==> src/rtl/branch_resolver_pkg.sv <==
// Shared types for the branch resolver: queued prediction entry, FSM states
// and the direction/target mispredict test applied to the head entry.
package branch_resolver_pkg;

  localparam int ENTRY_XLEN = 32;

  typedef struct packed {
    logic                  taken;
    logic [ENTRY_XLEN-1:0] target;
    logic [ENTRY_XLEN-1:0] fallthru;
  } entry_t;

  typedef enum logic {
    NORMAL = 1'b0,
    FLUSH  = 1'b1
  } state_e;

  // A taken/taken pair only mispredicts when the computed target differs.
  function automatic logic is_mispredict(input entry_t                head,
                                         input logic                  res_taken,
                                         input logic [ENTRY_XLEN-1:0] res_target);
    return (res_taken != head.taken) ||
           (res_taken && head.taken && (res_target != head.target));
  endfunction

endpackage

==> src/rtl/branch_queue.sv <==
// In-order FIFO of in-flight predictions with push, pop and a clear that wins
// over both. Pointers wrap naturally; occupancy is tracked separately.
module branch_queue #(
  parameter  int DEPTH = 4,
  parameter  int W     = 65,
  localparam int PW    = $clog2(DEPTH),
  localparam int CW    = $clog2(DEPTH + 1)
) (
  input  logic          clk,
  input  logic          rst,
  input  logic          push,
  input  logic          pop,
  input  logic          clear,
  input  logic [W-1:0]  wdata,
  output logic [W-1:0]  rdata,
  output logic [CW-1:0] count,
  output logic          full,
  output logic          empty
);

  logic [W-1:0]  mem_q [DEPTH];
  logic [W-1:0]  mem_d [DEPTH];
  logic [PW-1:0] wr_ptr_q, wr_ptr_d;
  logic [PW-1:0] rd_ptr_q, rd_ptr_d;
  logic [CW-1:0] count_q, count_d;
  logic          do_push, do_pop;

  assign full    = (count_q == CW'(DEPTH));
  assign empty   = (count_q == '0);
  assign count   = count_q;
  assign rdata   = mem_q[rd_ptr_q];
  assign do_push = push && !full;
  assign do_pop  = pop && !empty;

  always_comb begin
    mem_d    = mem_q;
    wr_ptr_d = wr_ptr_q;
    rd_ptr_d = rd_ptr_q;
    count_d  = count_q;
    if (clear) begin
      wr_ptr_d = '0;
      rd_ptr_d = '0;
      count_d  = '0;
    end else begin
      if (do_push) begin
        mem_d[wr_ptr_q] = wdata;
        wr_ptr_d        = wr_ptr_q + PW'(1);
      end
      if (do_pop) begin
        rd_ptr_d = rd_ptr_q + PW'(1);
      end
      if (do_push && !do_pop) begin
        count_d = count_q + CW'(1);
      end else if (!do_push && do_pop) begin
        count_d = count_q - CW'(1);
      end
    end
  end

  always_ff @(posedge clk) begin
    if (rst) begin
      wr_ptr_q <= '0;
      rd_ptr_q <= '0;
      count_q  <= '0;
    end else begin
      wr_ptr_q <= wr_ptr_d;
      rd_ptr_q <= rd_ptr_d;
      count_q  <= count_d;
    end
  end

  // Payload storage needs no reset: entries are only read when counted valid.
  always_ff @(posedge clk) begin
    mem_q <= mem_d;
  end

endmodule

==> src/rtl/branch_resolver.sv <==
// Checks fetch-time predictions against EX outcomes, oldest first; on a
// mispredict it pulses redirect/flush for one cycle and spends one FLUSH cycle.
//
// Handshakes: a prediction transfers on a cycle where pred_valid && pred_ready;
// a resolution is accepted whenever res_valid is high in NORMAL with a non-empty
// queue. Neither side may retract information once presented for its cycle.
module branch_resolver
  import branch_resolver_pkg::*;
#(
  parameter  int DEPTH = 4,
  parameter  int XLEN  = ENTRY_XLEN,
  localparam int CW    = $clog2(DEPTH + 1)
) (
  input  logic            clk,
  input  logic            rst,
  input  logic            pred_valid,
  input  logic            pred_taken,
  input  logic [XLEN-1:0] pred_target,
  input  logic [XLEN-1:0] pred_fallthru,
  output logic            pred_ready,
  input  logic            res_valid,
  input  logic            res_taken,
  input  logic [XLEN-1:0] res_target,
  output logic            redirect_valid,
  output logic [XLEN-1:0] redirect_pc,
  output logic            flush,
  output logic            upd_valid,
  output logic            upd_taken,
  output logic [CW-1:0]   inflight,
  output logic [31:0]     mispredict_count,
  output logic            err_underflow
);

  state_e          state_q, state_d;
  logic            redirect_valid_q, redirect_valid_d;
  logic [XLEN-1:0] redirect_pc_q, redirect_pc_d;
  logic            flush_q, flush_d;
  logic            upd_valid_q, upd_valid_d;
  logic            upd_taken_q, upd_taken_d;
  logic [31:0]     mispredict_count_q, mispredict_count_d;
  logic            err_underflow_q, err_underflow_d;

  logic            q_push, q_pop, q_clear, q_full, q_empty;
  logic [CW-1:0]   q_count;
  entry_t          wr_entry, head;
  logic [$bits(entry_t)-1:0] q_rdata;

  assign wr_entry = '{taken: pred_taken, target: pred_target, fallthru: pred_fallthru};
  assign head     = entry_t'(q_rdata);

  branch_queue #(.DEPTH(DEPTH), .W($bits(entry_t))) u_queue (
    .clk   (clk),
    .rst   (rst),
    .push  (q_push),
    .pop   (q_pop),
    .clear (q_clear),
    .wdata (wr_entry),
    .rdata (q_rdata),
    .count (q_count),
    .full  (q_full),
    .empty (q_empty)
  );

  assign pred_ready = (state_q == NORMAL) && !q_full;

  always_comb begin
    state_d            = state_q;
    redirect_valid_d   = 1'b0;
    redirect_pc_d      = redirect_pc_q;
    flush_d            = 1'b0;
    upd_valid_d        = 1'b0;
    upd_taken_d        = upd_taken_q;
    mispredict_count_d = mispredict_count_q;
    err_underflow_d    = err_underflow_q;
    q_pop              = 1'b0;
    q_clear            = 1'b0;
    case (state_q)
      NORMAL: begin
        if (res_valid) begin
          if (q_empty) begin
            err_underflow_d = 1'b1;
          end else begin
            upd_valid_d = 1'b1;
            upd_taken_d = res_taken;
            if (is_mispredict(head, res_taken, res_target)) begin
              state_d          = FLUSH;
              redirect_valid_d = 1'b1;
              flush_d          = 1'b1;
              redirect_pc_d    = res_taken ? res_target : head.fallthru;
              q_clear          = 1'b1;
              if (mispredict_count_q != 32'hFFFF_FFFF) begin
                mispredict_count_d = mispredict_count_q + 32'd1;
              end
            end else begin
              q_pop = 1'b1;
            end
          end
        end
      end
      FLUSH: begin
        state_d = NORMAL;
      end
      default: begin
        state_d = NORMAL;
      end
    endcase
    // A push racing a mispredicting pop is on the wrong path.
    q_push = pred_valid && pred_ready && !q_clear;
  end

  always_ff @(posedge clk) begin
    if (rst) begin
      state_q            <= NORMAL;
      redirect_valid_q   <= 1'b0;
      redirect_pc_q      <= '0;
      flush_q            <= 1'b0;
      upd_valid_q        <= 1'b0;
      upd_taken_q        <= 1'b0;
      mispredict_count_q <= '0;
      err_underflow_q    <= 1'b0;
    end else begin
      state_q            <= state_d;
      redirect_valid_q   <= redirect_valid_d;
      redirect_pc_q      <= redirect_pc_d;
      flush_q            <= flush_d;
      upd_valid_q        <= upd_valid_d;
      upd_taken_q        <= upd_taken_d;
      mispredict_count_q <= mispredict_count_d;
      err_underflow_q    <= err_underflow_d;
    end
  end

  assign redirect_valid   = redirect_valid_q;
  assign redirect_pc      = redirect_pc_q;
  assign flush            = flush_q;
  assign upd_valid        = upd_valid_q;
  assign upd_taken        = upd_taken_q;
  assign inflight         = q_count;
  assign mispredict_count = mispredict_count_q;
  assign err_underflow    = err_underflow_q;

endmodule

==> config.mk <==
export PLATFORM = asap7
export DESIGN_NAME = branch_resolver
export DESIGN_NICKNAME = d
export VERILOG_FILES = /design/src/rtl/branch_resolver_pkg.sv /design/src/rtl/branch_queue.sv /design/src/rtl/branch_resolver.sv
export SDC_FILE = /design/constraint.sdc
export NUM_CORES = 1
export LEC_CHECK = 0
export BUFFER_PORTS_ARGS = -buffer_cell BUFx4_ASAP7_75t_R
export CAP_MARGIN = 10
export CORE_ASPECT_RATIO = 0.6
export CORE_MARGIN = 1
export CORE_UTILIZATION = 30
export CORNER = WC
export CTS_BUF_LIST = BUFx8_ASAP7_75t_R
export CTS_CLUSTER_SIZE = 10
export DETAILED_ROUTE_END_ITERATION = 8
export GPL_TIMING_DRIVEN = 0
export PLACE_DENSITY = 0.5
export SLEW_MARGIN = 10
export SYNTH_ARGS = -nofsm -noshare
export SYNTH_HDL_FRONTEND = slang
export SYNTH_SLANG_ARGS = --single-unit
==> constraint.sdc <==
# times in ps, capacitances in fF
create_clock -name clk -period 849 [get_ports clk]
set_input_delay 84.9 -clock clk [delete_from_list [all_inputs] [get_ports clk]]
set_output_delay 84.9 -clock clk [all_outputs]
set_load 0.5 [all_outputs]
==> flow_summary.json, run 1 <==
{
  "outcome": "complete, no violations",
  "synth_area_per_cell_um2": 0.121,
  "sw_frac_of_total_pct": 28.4,
  "crit_path_end_kind": "flip-flop",
  "slowest_delay_ps": 125,
  "dpl.hpwl_um": 6110,
  "dieArea_um2": 951,
  "die_w_um": 39.1,
  "pin_count": 175,
  "power.share.clock_pct": 20.6,
  "path_cells": "BUFx6f, BUFx3, OA211x2, AO21x1, XOR2x2, OR4x1, OR4x2, OA211x2, BUFx3, BUFx2, OR3x1, OA21x2",
  "postRouteAntennaNets": 0,
  "viasPerCell": 8.03,
  "drtIter0Drc": 438,
  "start_util_pct": 30.2,
  "dp_slack_ps": -98.1,
  "holdWs_ps": 10.1,
  "p_per_area_mw_per_mm2": 5260,
  "rrSetupSlack_ps": 10,
  "wire_per_inst_um": 3.27,
  "place_congestion": 0.602,
  "layout-drive-gt1-share_pct": 39.0,
  "syn2layout_area_growth_pct": 14.4,
  "hp-class": "in -> reg",
  "worst_slack_ps": 10.1,
  "io_buffers": 172,
  "crit_path_top_delay_cell": "DFFHQNx2",
  "m4_usage_pct": 3.85,
  "cap_violations": 0,
  "p_sw_mw": 0.425,
  "rows": 82,
  "worst_slew_pin_slew_ps": 109,
  "ir_worst_vdd_mv": 1.29,
  "first_pass_iters": 6,
  "setup_violations": 0,
  "cts_hold_buffers": 0,
  "grt_use_m2_pct": 26.5,
  "synth-seq-cells": 335,
  "clock_latency_ps": 128,
  "yosys.area.top_type_share_pct": 39.3,
  "cp-start-kind": "flip-flop",
  "final_nets": 2374,
  "ys_async_sr_fraction_pct": 0,
  "grt.busiest_layer": "M2",
  "finClkSkew_ps": 12.4,
  "yosysMostFrequentCell": "INVx1",
  "synth.net_count": 2153,
  "finalHoldViolCount": 0,
  "grt-ovfl-total": 0,
  "syn-instance-count": 2051,
  "path_buf_inv": 4,
  "wl_um": 8180,
  "cts-root-buf": "BUFx8",
  "power_frac_seq_pct": 46.6,
  "core_region_area_um2": 821,
  "path_delay_family": "buffers and inverters",
  "clk_pin_slew_ps": 22,
  "cp.required_ps": 964,
  "synth_ff_type": "DFFHQNx1",
  "antenna_cells": 0,
  "rsz0062_at_grt": "false",
  "fin_area_um2": 284,
  "grt_pass1_vias": 17400,
  "netlist_area_um2": 248,
  "fin_crit_sh_pct": 98.8,
  "grt_use_total_pct": 10.0,
  "crit_type": "reg -> reg",
  "via_count": 20100,
  "drc": 0,
  "cp_max_fo": 10,
  "pwr-share-comb_pct": 32.8,
  "p_int_mw": 1.07,
  "final_max_slew_viol_count": 0,
  "leakagePower_nw": 3790,
  "grt_pass1_wl_um": 11300,
  "cts_tree": "done",
  "cts_sinks": 335,
  "cp.arrival_ps": 954,
  "gr-usage-m3_pct": 17.0,
  "cts_buffers": 43,
  "yosysSeqAreaShare_pct": 39.3,
  "synth_top_area_cell": "DFFHQNx1",
  "die_h_um": 24.3,
  "ys.warnings.count": 1,
  "postPlaceCellArea_um2": 272,
  "ys_top_cells_by_count": "INVx1, DFFHQNx1, OR3x1",
  "clockBufferDepth": 3,
  "yosys-top-cells-area": "DFFHQNx1, OA21x2, OR3x1",
  "cts_max_level": 2,
  "fin_util_pct": 34.6,
  "p_total_mw": 1.50,
  "ys_types": 37,
  "fmax_mhz": 1190,
  "post-route-min-period_ps": 839,
  "grt_max_degree": 12,
  "relSlewSlack_pct": 66.0
}
-- layout by cell type (no fill, tap or decap), types with 2 or more instances in the layout --
master    netlist  layout
NAND3x1         4       4
BUFx4           0     172
AND3x1         43      43
AO211x2         2       2
XNOR2x2         2       2
INVx1         349     361
OA21x2        277     277
NOR2x2          4       4
OR2x2          17      17
OR4x1          20      19
AND5x1          3       3
AOI211x1        3       3
OR3x1         317     317
AND4x1          6       6
DFFHQNx2        0       2
BUFx4f         10      11
BUFx12f         5       5
BUFx8           0      53
DFFHQNx1      335     333
BUFx6f          2      17
XOR2x2         15      15
BUFx2         137     109
NOR3x1         16      16
OAI21x1        33      33
NAND2x1       117     117
AO21x1         76      76
OR5x1           9       9
OA211x2       111     111
NOR2x1         20      20
INVx2           0       3
NAND2x2         2       2
AOI21x1         3       3
AND2x2         41      41
BUFx3          22      38
OAI22x1        36      36
AO31x2          9       9
-- power by group through the flow --
stage | Combinational [mW] | Clock (mW) | Sequential, mW
3_5_place_dp | 0.480 | 0 | 0.709
4_1_cts | 0.486 | 0.310 | 0.697
3_3_place_gp | 0.477 | 0 | 0.709
6_report | 0.490 | 0.308 | 0.697
2_1_floorplan | 0.402 | 0 | 0.699
5_1_grt | 0.513 | 0.326 | 0.704
-- final timing paths --
kind / from / to / cells past startpoint
setup / recovery: u_queue.rd_ptr_q[0] / u_queue.mem_q[27] / 12
setup reg to reg: u_queue.rd_ptr_q[0] / u_queue.mem_q[27] / 12
hold reg to reg: redirect_pc[7] / redirect_pc[7] / 1
hold / removal: rst / mispredict_count[31] / 2
-- stage by stage --
| stage | cells | setup TNS (ps) |
|---|---|---|
| global route | 2504 | 0 |
| floorplan | 2051 | 0 |
| CTS | 2505 | 0 |
| finish | 2504 | 0 |
| detailed placement | 2429 | -22482 |
| global placement | 2429 | -22212 |
-- per-layer routing --
layer  vias to the layer above  wire (µm)
M2                       11100       3640
M7                           -          0
M3                        1436       3320
M4                         235        973
M1                        7287          -
M5                           2        243
M6                           0          0
-- what timing repair did --
action,CTS,global route
endpoints found under the setup margin,332,265
gates resized for setup,41,24
setup buffers,4,0
gates cloned,1,0
pin swaps,2,2
-- registers in the layout, summed over array words and instances (netlist names) --
signal and flops:
mispredict_count 32, u_queue.wr_ptr_q 2, redirect_pc 32, u_queue.rd_ptr_q 2
u_queue.count 3, err_underflow 1, upd_taken 1, u_queue.mem_q 260
state_q 1, upd_valid 1
-- worst register-to-register path: cells and delay by family, from the launching register on --
family / cells / stage delay (ps)
AO/OA/AOI/OAI: 4 / 224
XOR/XNOR: 1 / 48
buffers and inverters: 4 / 241
flip-flops: 1 / 125
AND/OR/NAND/NOR: 3 / 191
-- cell families (layout without fill, tap and decap cells) --
logic type | Yosys count | in the layout | share of synthesized area (%)
AOI/OAI and AO/OA | 554 | 554 | 24.6
DFF | 335 | 335 | 39.3
buffers and inverters | 525 | 772 | 12.1
xor gates and xnor gates | 17 | 17 | 1.10
and+or+nand+nor | 620 | 620 | 22.9
-- area by class of cell --
cell class | count | area [µm²]
Fill cell | 3887 | 537
Multi-Input combinational cell | 1191 | 121
Sequential cell | 335 | 97.7
Timing Repair Buffer | 177 | 18.0
Buffer | 175 | 15.9
Inverter | 349 | 15.3
Clock buffer | 53 | 9.27
Tap cell | 206 | 6.01
Clock inverter | 18 | 1.17
Note: power is estimated with default switching activity, not from simulation.
==> run 2, diff against run 1 <==
--- a/config.mk
+++ b/config.mk
@@ -16,6 +16,7 @@
 export DETAILED_ROUTE_END_ITERATION = 8
 export GPL_TIMING_DRIVEN = 0
 export PLACE_DENSITY = 0.5
+export SKIP_LAST_GASP = 1
 export SLEW_MARGIN = 10
 export SYNTH_ARGS = -nofsm -noshare
 export SYNTH_HDL_FRONTEND = slang
==> constraint.sdc (replaced) <==
# times in ps, capacitances in fF
create_clock -name clk -period 849 [get_ports clk]
set_input_delay 42.45 -clock clk [delete_from_list [all_inputs] [get_ports clk]]
set_output_delay 42.45 -clock clk [all_outputs]
set_load 0.5 [all_outputs]
==> flow_summary.json, run 2 (same netlist as run 1, synthesis figures left out) <==
{
  "cp_max_fo": 10,
  "die_h_um": 24.3,
  "clockBufferDepth": 3,
  "layout-drive-gt1-share_pct": 42.2,
  "finalHoldViolCount": 0,
  "final_max_slew_viol_count": 0,
  "holdWs_ps": 9.54,
  "via_count": 20700,
  "cts_buffers": 43,
  "leakagePower_nw": 3910,
  "cp-start-kind": "flip-flop",
  "wl_um": 8280,
  "grt_max_degree": 12,
  "dp_slack_ps": -98.1,
  "postRouteAntennaNets": 0,
  "ir_worst_vdd_mv": 1.30,
  "clk_pin_slew_ps": 23,
  "clock_latency_ps": 127,
  "rows": 82,
  "start_util_pct": 30.2,
  "fin_setup_tns_ps": 0,
  "io_buffers": 172,
  "cp.required_ps": 964,
  "pin_count": 175,
  "timing.rr.start": "u_queue.rd_ptr_q[0]",
  "syn2layout_area_growth_pct": 18.1,
  "multi_input_area_um2": 121,
  "cts_sinks": 335,
  "final_cell_mix": "INVx1, DFFHQNx1, OR3x1",
  "fin_crit_sh_pct": 98.4,
  "cts-root-buf": "BUFx8",
  "num-fill-cells": 3949,
  "finClkSkew_ps": 11.7,
  "setup_violations": 0,
  "largest_reg_flops": 260,
  "instances_no_fill": 2629,
  "cts_max_level": 2,
  "path_buf_inv": 4,
  "regMostFlops": "u_queue.mem_q",
  "cap_violations": 0,
  "first_pass_iters": 4,
  "r2r_end": "u_queue.mem_q[27]",
  "drtIter0Drc": 413,
  "cts_tree": "done",
  "rsz0062_at_grt": "false",
  "path_depth": 12,
  "viasPerCell": 7.87,
  "critPathLaunch": "u_queue.rd_ptr_q[0]",
  "final_nets": 2499,
  "path_cells": "BUFx6f, BUFx3, OA211x2, AO21x1, XOR2x2, OR4x1, OR4x2, OA211x2, BUFx3, BUFx2, OR3x1, OA21x2",
  "p_per_area_mw_per_mm2": 5130,
  "place_congestion": 0.602,
  "r2r_cells": 12,
  "dieArea_um2": 951,
  "grt_pass1_vias": 18000,
  "antenna_cells": 0,
  "crit_path_end_kind": "flip-flop",
  "core_region_area_um2": 821,
  "grt-ovfl-total": 0,
  "grt_use_total_pct": 10.1,
  "rrSetupSlack_ps": 13,
  "regArea_um2": 97.7,
  "slowest_delay_ps": 125,
  "dpl.hpwl_um": 6110,
  "die_w_um": 39.1,
  "layout_commonest_cell": "INVx1",
  "drc": 0,
  "p_total_mw": 1.50,
  "hp-class": "in -> reg",
  "path_delay_family": "buffers and inverters",
  "cp-endpoint": "u_queue.mem_q[27]",
  "grt_pass1_wl_um": 11500,
  "worst_slew_pin_slew_ps": 110,
  "placed_cells": 2429,
  "crit_type": "reg -> reg",
  "worst_slack_ps": 13.4,
  "post-route-min-period_ps": 836,
  "cp.arrival_ps": 951,
  "wire_per_inst_um": 3.15,
  "relSlewSlack_pct": 65.6,
  "outcome": "complete, no violations",
  "crit_path_top_delay_cell": "DFFHQNx2",
  "fmax_mhz": 1200
}
[run 2: cell types whose count changed in the layout (fill, tap and decap cells not counted), sizes merged]
cell  previous run  this run
BUF            405       530
[run 2: final cells by class]
type | count | area share, %
inverters | 349 | 5.21
multi-input cells | 1191 | 41.2
plain buffers | 175 | 5.42
clock buffers | 53 | 3.16
clock inverters | 18 | 0.398
flip-flops and latches | 335 | 33.3
repair buffers | 302 | 9.25
well taps | 206 | 2.05
[run 2: routing by layer]
metal | vias up | track usage, % | routed length (µm)
M1 | 7537 | - | -
M2 | 11500 | 26.8 | 3730
M3 | 1465 | 17.5 | 3420
M4 | 210 | 3.76 | 909
M5 | 2 | 1.82 | 225
M6 | 0 | 0 | 0
M7 | - | 0 | 0
[run 2: worst min-delay path by stage]
stage | from | endpoint | slack [ps] | depth (start not counted)
6_report | res_target[25] | redirect_pc[25] | 10 | 4
5_1_grt | res_target[25] | redirect_pc[25] | 2 | 4
4_1_cts | pred_fallthru[25] | u_queue.mem_q[220] | 1 | 3
3_5_place_dp | redirect_pc[7] | redirect_pc[7] | 77 | 1
3_3_place_gp | redirect_pc[17] | redirect_pc[17] | 78 | 1
2_1_floorplan | res_target[0] | redirect_pc[0] | 54 | 2
[run 2: power by group]
part / internal (mW) / switching (mW)
logic: 0.278 / 0.217
clock network: 0.169 / 0.140
registers: 0.625 / 0.0712
total: 1.07 / 0.428
[run 2: per-stage QoR]
stage / area [µm²] / utilization, %
floorplan: 248 / -
global placement: 272 / 33.1
detailed placement: 272 / 33.1
CTS: 293 / 35.6
global route: 293 / 35.7
finish: 293 / 35.7
[run 2: repair_timing]
| item | 4_1_cts | 5_1_grt |
|---|---|---|
| endpoints found under the setup margin | 332 | 264 |
| hold endpoints to repair | 285 | 3 |
| setup buffers | 4 | 0 |
| gates cloned | 1 | 0 |
| pin swaps | 2 | 2 |
| hold buffers | 123 | 2 |
| gates resized for setup | 41 | 24 |
[run 2: worst reg2reg max path, delay by kind of cell (launching register included)]
family	cells	stage delay (ps)
buffers and inverters	4	240
xor gates and xnor gates	1	47
AOI/OAI and AO/OA	4	223
and+or+nand+nor	3	191
DFF	1	125
==> run 3, diff against run 2 <==
--- a/config.mk
+++ b/config.mk
@@ -5,6 +5,7 @@
 export SDC_FILE = /design/constraint.sdc
 export NUM_CORES = 1
 export LEC_CHECK = 0
+export ABC_AREA = 1
 export BUFFER_PORTS_ARGS = -buffer_cell BUFx4_ASAP7_75t_R
 export CAP_MARGIN = 10
 export CORE_ASPECT_RATIO = 0.6
@@ -16,6 +17,7 @@
 export DETAILED_ROUTE_END_ITERATION = 8
 export GPL_TIMING_DRIVEN = 0
 export PLACE_DENSITY = 0.5
+export REMOVE_ABC_BUFFERS = 1
 export SKIP_LAST_GASP = 1
 export SLEW_MARGIN = 10
 export SYNTH_ARGS = -nofsm -noshare
==> flow_summary.json, run 3 <==
{
  "yosys.area.top_type_share_pct": 33.5,
  "fin_crit_sh_pct": 98.4,
  "grt-ovfl-total": 0,
  "cp.required_ps": 948,
  "yosysMostFrequentCell": "OAI21x1",
  "cts_buffers": 45,
  "ys_top_cells_by_count": "OAI21x1, DFFHQNx1, NAND3x1",
  "path_cells": "BUFx16f, BUFx16f, INVx11, BUFx24, BUFx16f, NOR2x2, NOR2x1, OAI21x1, NAND2x1, NOR3x1, NAND3x1, NOR2x1, AOI21x1, AOI21x1, BUFx6f, BUFx12f, AND2x4, BUFx3, BUFx6f, BUFx12f, OAI21x1",
  "cts_max_level": 2,
  "synth-seq-cells": 335,
  "instances_no_fill": 2886,
  "dieArea_mm2": 0.00110,
  "ys.warnings.count": 1,
  "drc": 0,
  "crit_path_top_delay_cell": "DFFHQNx3",
  "ys_types": 27,
  "p_per_area_mw_per_mm2": 5400,
  "synth_top_area_cell": "DFFHQNx1",
  "place_congestion": 0.529,
  "p_total_mw": 1.99,
  "holdPathStages": 4,
  "slowest_delay_ps": 122,
  "first_pass_iters": 4,
  "die_h_um": 26.1,
  "start_util_pct": 30.2,
  "viasPerCell": 7.36,
  "layout-drive-gt1-share_pct": 31.3,
  "grt_pass1_wl_um": 11600,
  "wire_per_inst_um": 2.71,
  "cp_max_fo": 16,
  "rsz0062_at_grt": "true",
  "core_region_area_um2": 965,
  "cts_sinks": 335,
  "yosys-top-cells-area": "DFFHQNx1, OAI21x1, NAND3x1",
  "hp-class": "in -> reg",
  "layout_commonest_cell": "OAI21x1",
  "post-route-min-period_ps": 835,
  "via_count": 21200,
  "relSlewSlack_pct": 39.2,
  "ys_async_sr_fraction_pct": 0,
  "antenna_cells": 0,
  "clk_pin_slew_ps": 21,
  "grt_use_total_pct": 8.41,
  "wl_m4_um": 487,
  "worst_slew_pin_slew_ps": 194,
  "clockBufferDepth": 3,
  "postRouteAntennaNets": 0,
  "cap_violations": 0,
  "wl_m3_um": 3540,
  "syn2layout_area_growth_pct": 26.2,
  "final_nets": 2734,
  "largest_reg_flops": 260,
  "setup_violations": 0,
  "holdWs_ps": 11.4,
  "die_w_um": 42.2,
  "r2r_cells": 21,
  "m2_length_um": 3510,
  "outcome": "complete, no violations",
  "clock_latency_ps": 126,
  "grt_max_degree": 41,
  "final_max_slew_viol_count": 0,
  "ir_worst_vdd_mv": 1.51,
  "yosysSeqAreaShare_pct": 33.5,
  "drtIter0Drc": 264,
  "io_buffers": 174,
  "synth_ff_type": "DFFHQNx1",
  "wl_um": 7820,
  "cp.arrival_ps": 935,
  "crit_type": "reg -> reg",
  "cts_tree": "done",
  "crit_path_end_kind": "flip-flop",
  "dpl.hpwl_um": 5540,
  "finClkSkew_ps": 10.4,
  "final_cell_mix": "OAI21x1, DFFHQNx1, NAND3x1",
  "cp-start-kind": "flip-flop",
  "cp_common_cell": "BUFx16f",
  "netlist_area_um2": 291,
  "pin_count": 175,
  "finalHoldViolCount": 0,
  "cts-root-buf": "BUFx8",
  "placed_cells": 2559,
  "syn-instance-count": 2214,
  "synth_area_per_cell_um2": 0.132,
  "fmax_mhz": 1200,
  "leakagePower_nw": 5090,
  "regMostFlops": "u_queue.mem_q",
  "grt_pass1_vias": 20000,
  "rows": 89
}
## run 3: changes by cell type after synthesis, moves of 20 or more
cell	delta
BUFx3	+45
OA21x2	-264
OR3x1	-316
INVx1	-141
AOI21x1	+96
AO21x1	+84
OR4x1	-20
NAND2x1	+33
OA211x2	-111
NAND3x1	+259
NOR2x1	+99
OR2x2	+24
OAI21x1	+385
## run 3: worst max-delay path: cells and delay by family, from the launching register on
kind,cells,cell delay [ps]
AOI/OAI and AO/OA,4,103
buffers and inverters,10,339
DFF,1,122
and+or+nand+nor,7,207
## run 3: layer usage
layer / track usage, % / vias to the layer above / part of all wire (%)
M4: 1.61 / 225 / 6.2
M6: 0 / 0 / 0
M1: - / 8147 / -
M3: 16.1 / 837 / 45
M5: 1.99 / 0 / 3.7
M7: 0 / - / 0
M2: 21.3 / 12000 / 45
## run 3: layout make-up
| cell class | count | area [µm²] |
|---|---|---|
| tap | 223 | 6.50 |
| inverter | 211 | 9.81 |
| sequential | 335 | 97.7 |
| clock buffer | 56 | 9.80 |
| fill | 4483 | 598 |
| clock inverter | 22 | 1.36 |
| timing repair buffer | 609 | 72.7 |
| multi-input combinational | 1430 | 170 |
## run 3: worst paths after layout
kind,startpoint,endpoint,slack (ps)
max,u_queue.rd_ptr_q[1],u_queue.mem_q[235],14
min,res_target[0],redirect_pc[0],11
max reg2reg,u_queue.rd_ptr_q[1],u_queue.mem_q[235],14
min reg2reg,u_queue.mem_q[4],u_queue.mem_q[4],75
## run 3: what timing repair did
item | in CTS | in global routing
endpoints found under the hold margin | 315 | 0
endpoints found under the setup margin | 330 | 219
gates cloned | 7 | 3
resized for setup | 113 | 48
setup buffers | 62 | 35
hold buffers | 171 | 0
pin swaps | 27 | 31
## run 3: stage by stage
| stage | util [%] | worst slack, ps | setup TNS, ps | instance area (µm²) |
|---|---|---|---|---|
| detailed placement | 33.9 | -283 | -48944 | 327 |
| global placement | 30.7 | -5422 | -1619010 | 296 |
| finish | 38.1 | 13.7 | 0 | 368 |
| CTS | 37.7 | -6.60 | -18.8 | 364 |
| floorplan | - | -4141 | -1220410 | 272 |
| global route | 38.1 | -12.6 | -262 | 368 |
## run 3: cells by family after synthesis
group,count (synthesis),share of synthesized area (%)
compound gates,729,27.9
xor+xnor,28,1.54
buf+inv,449,9.91
flops,335,33.5
simple gates,673,27.1
## run 3: power by group
group	leakage [nW]	switching, mW	internal (mW)
Clock	197	0.144	0.179
Combinational	3870	0.478	0.431
Sequential	1020	0.113	0.636
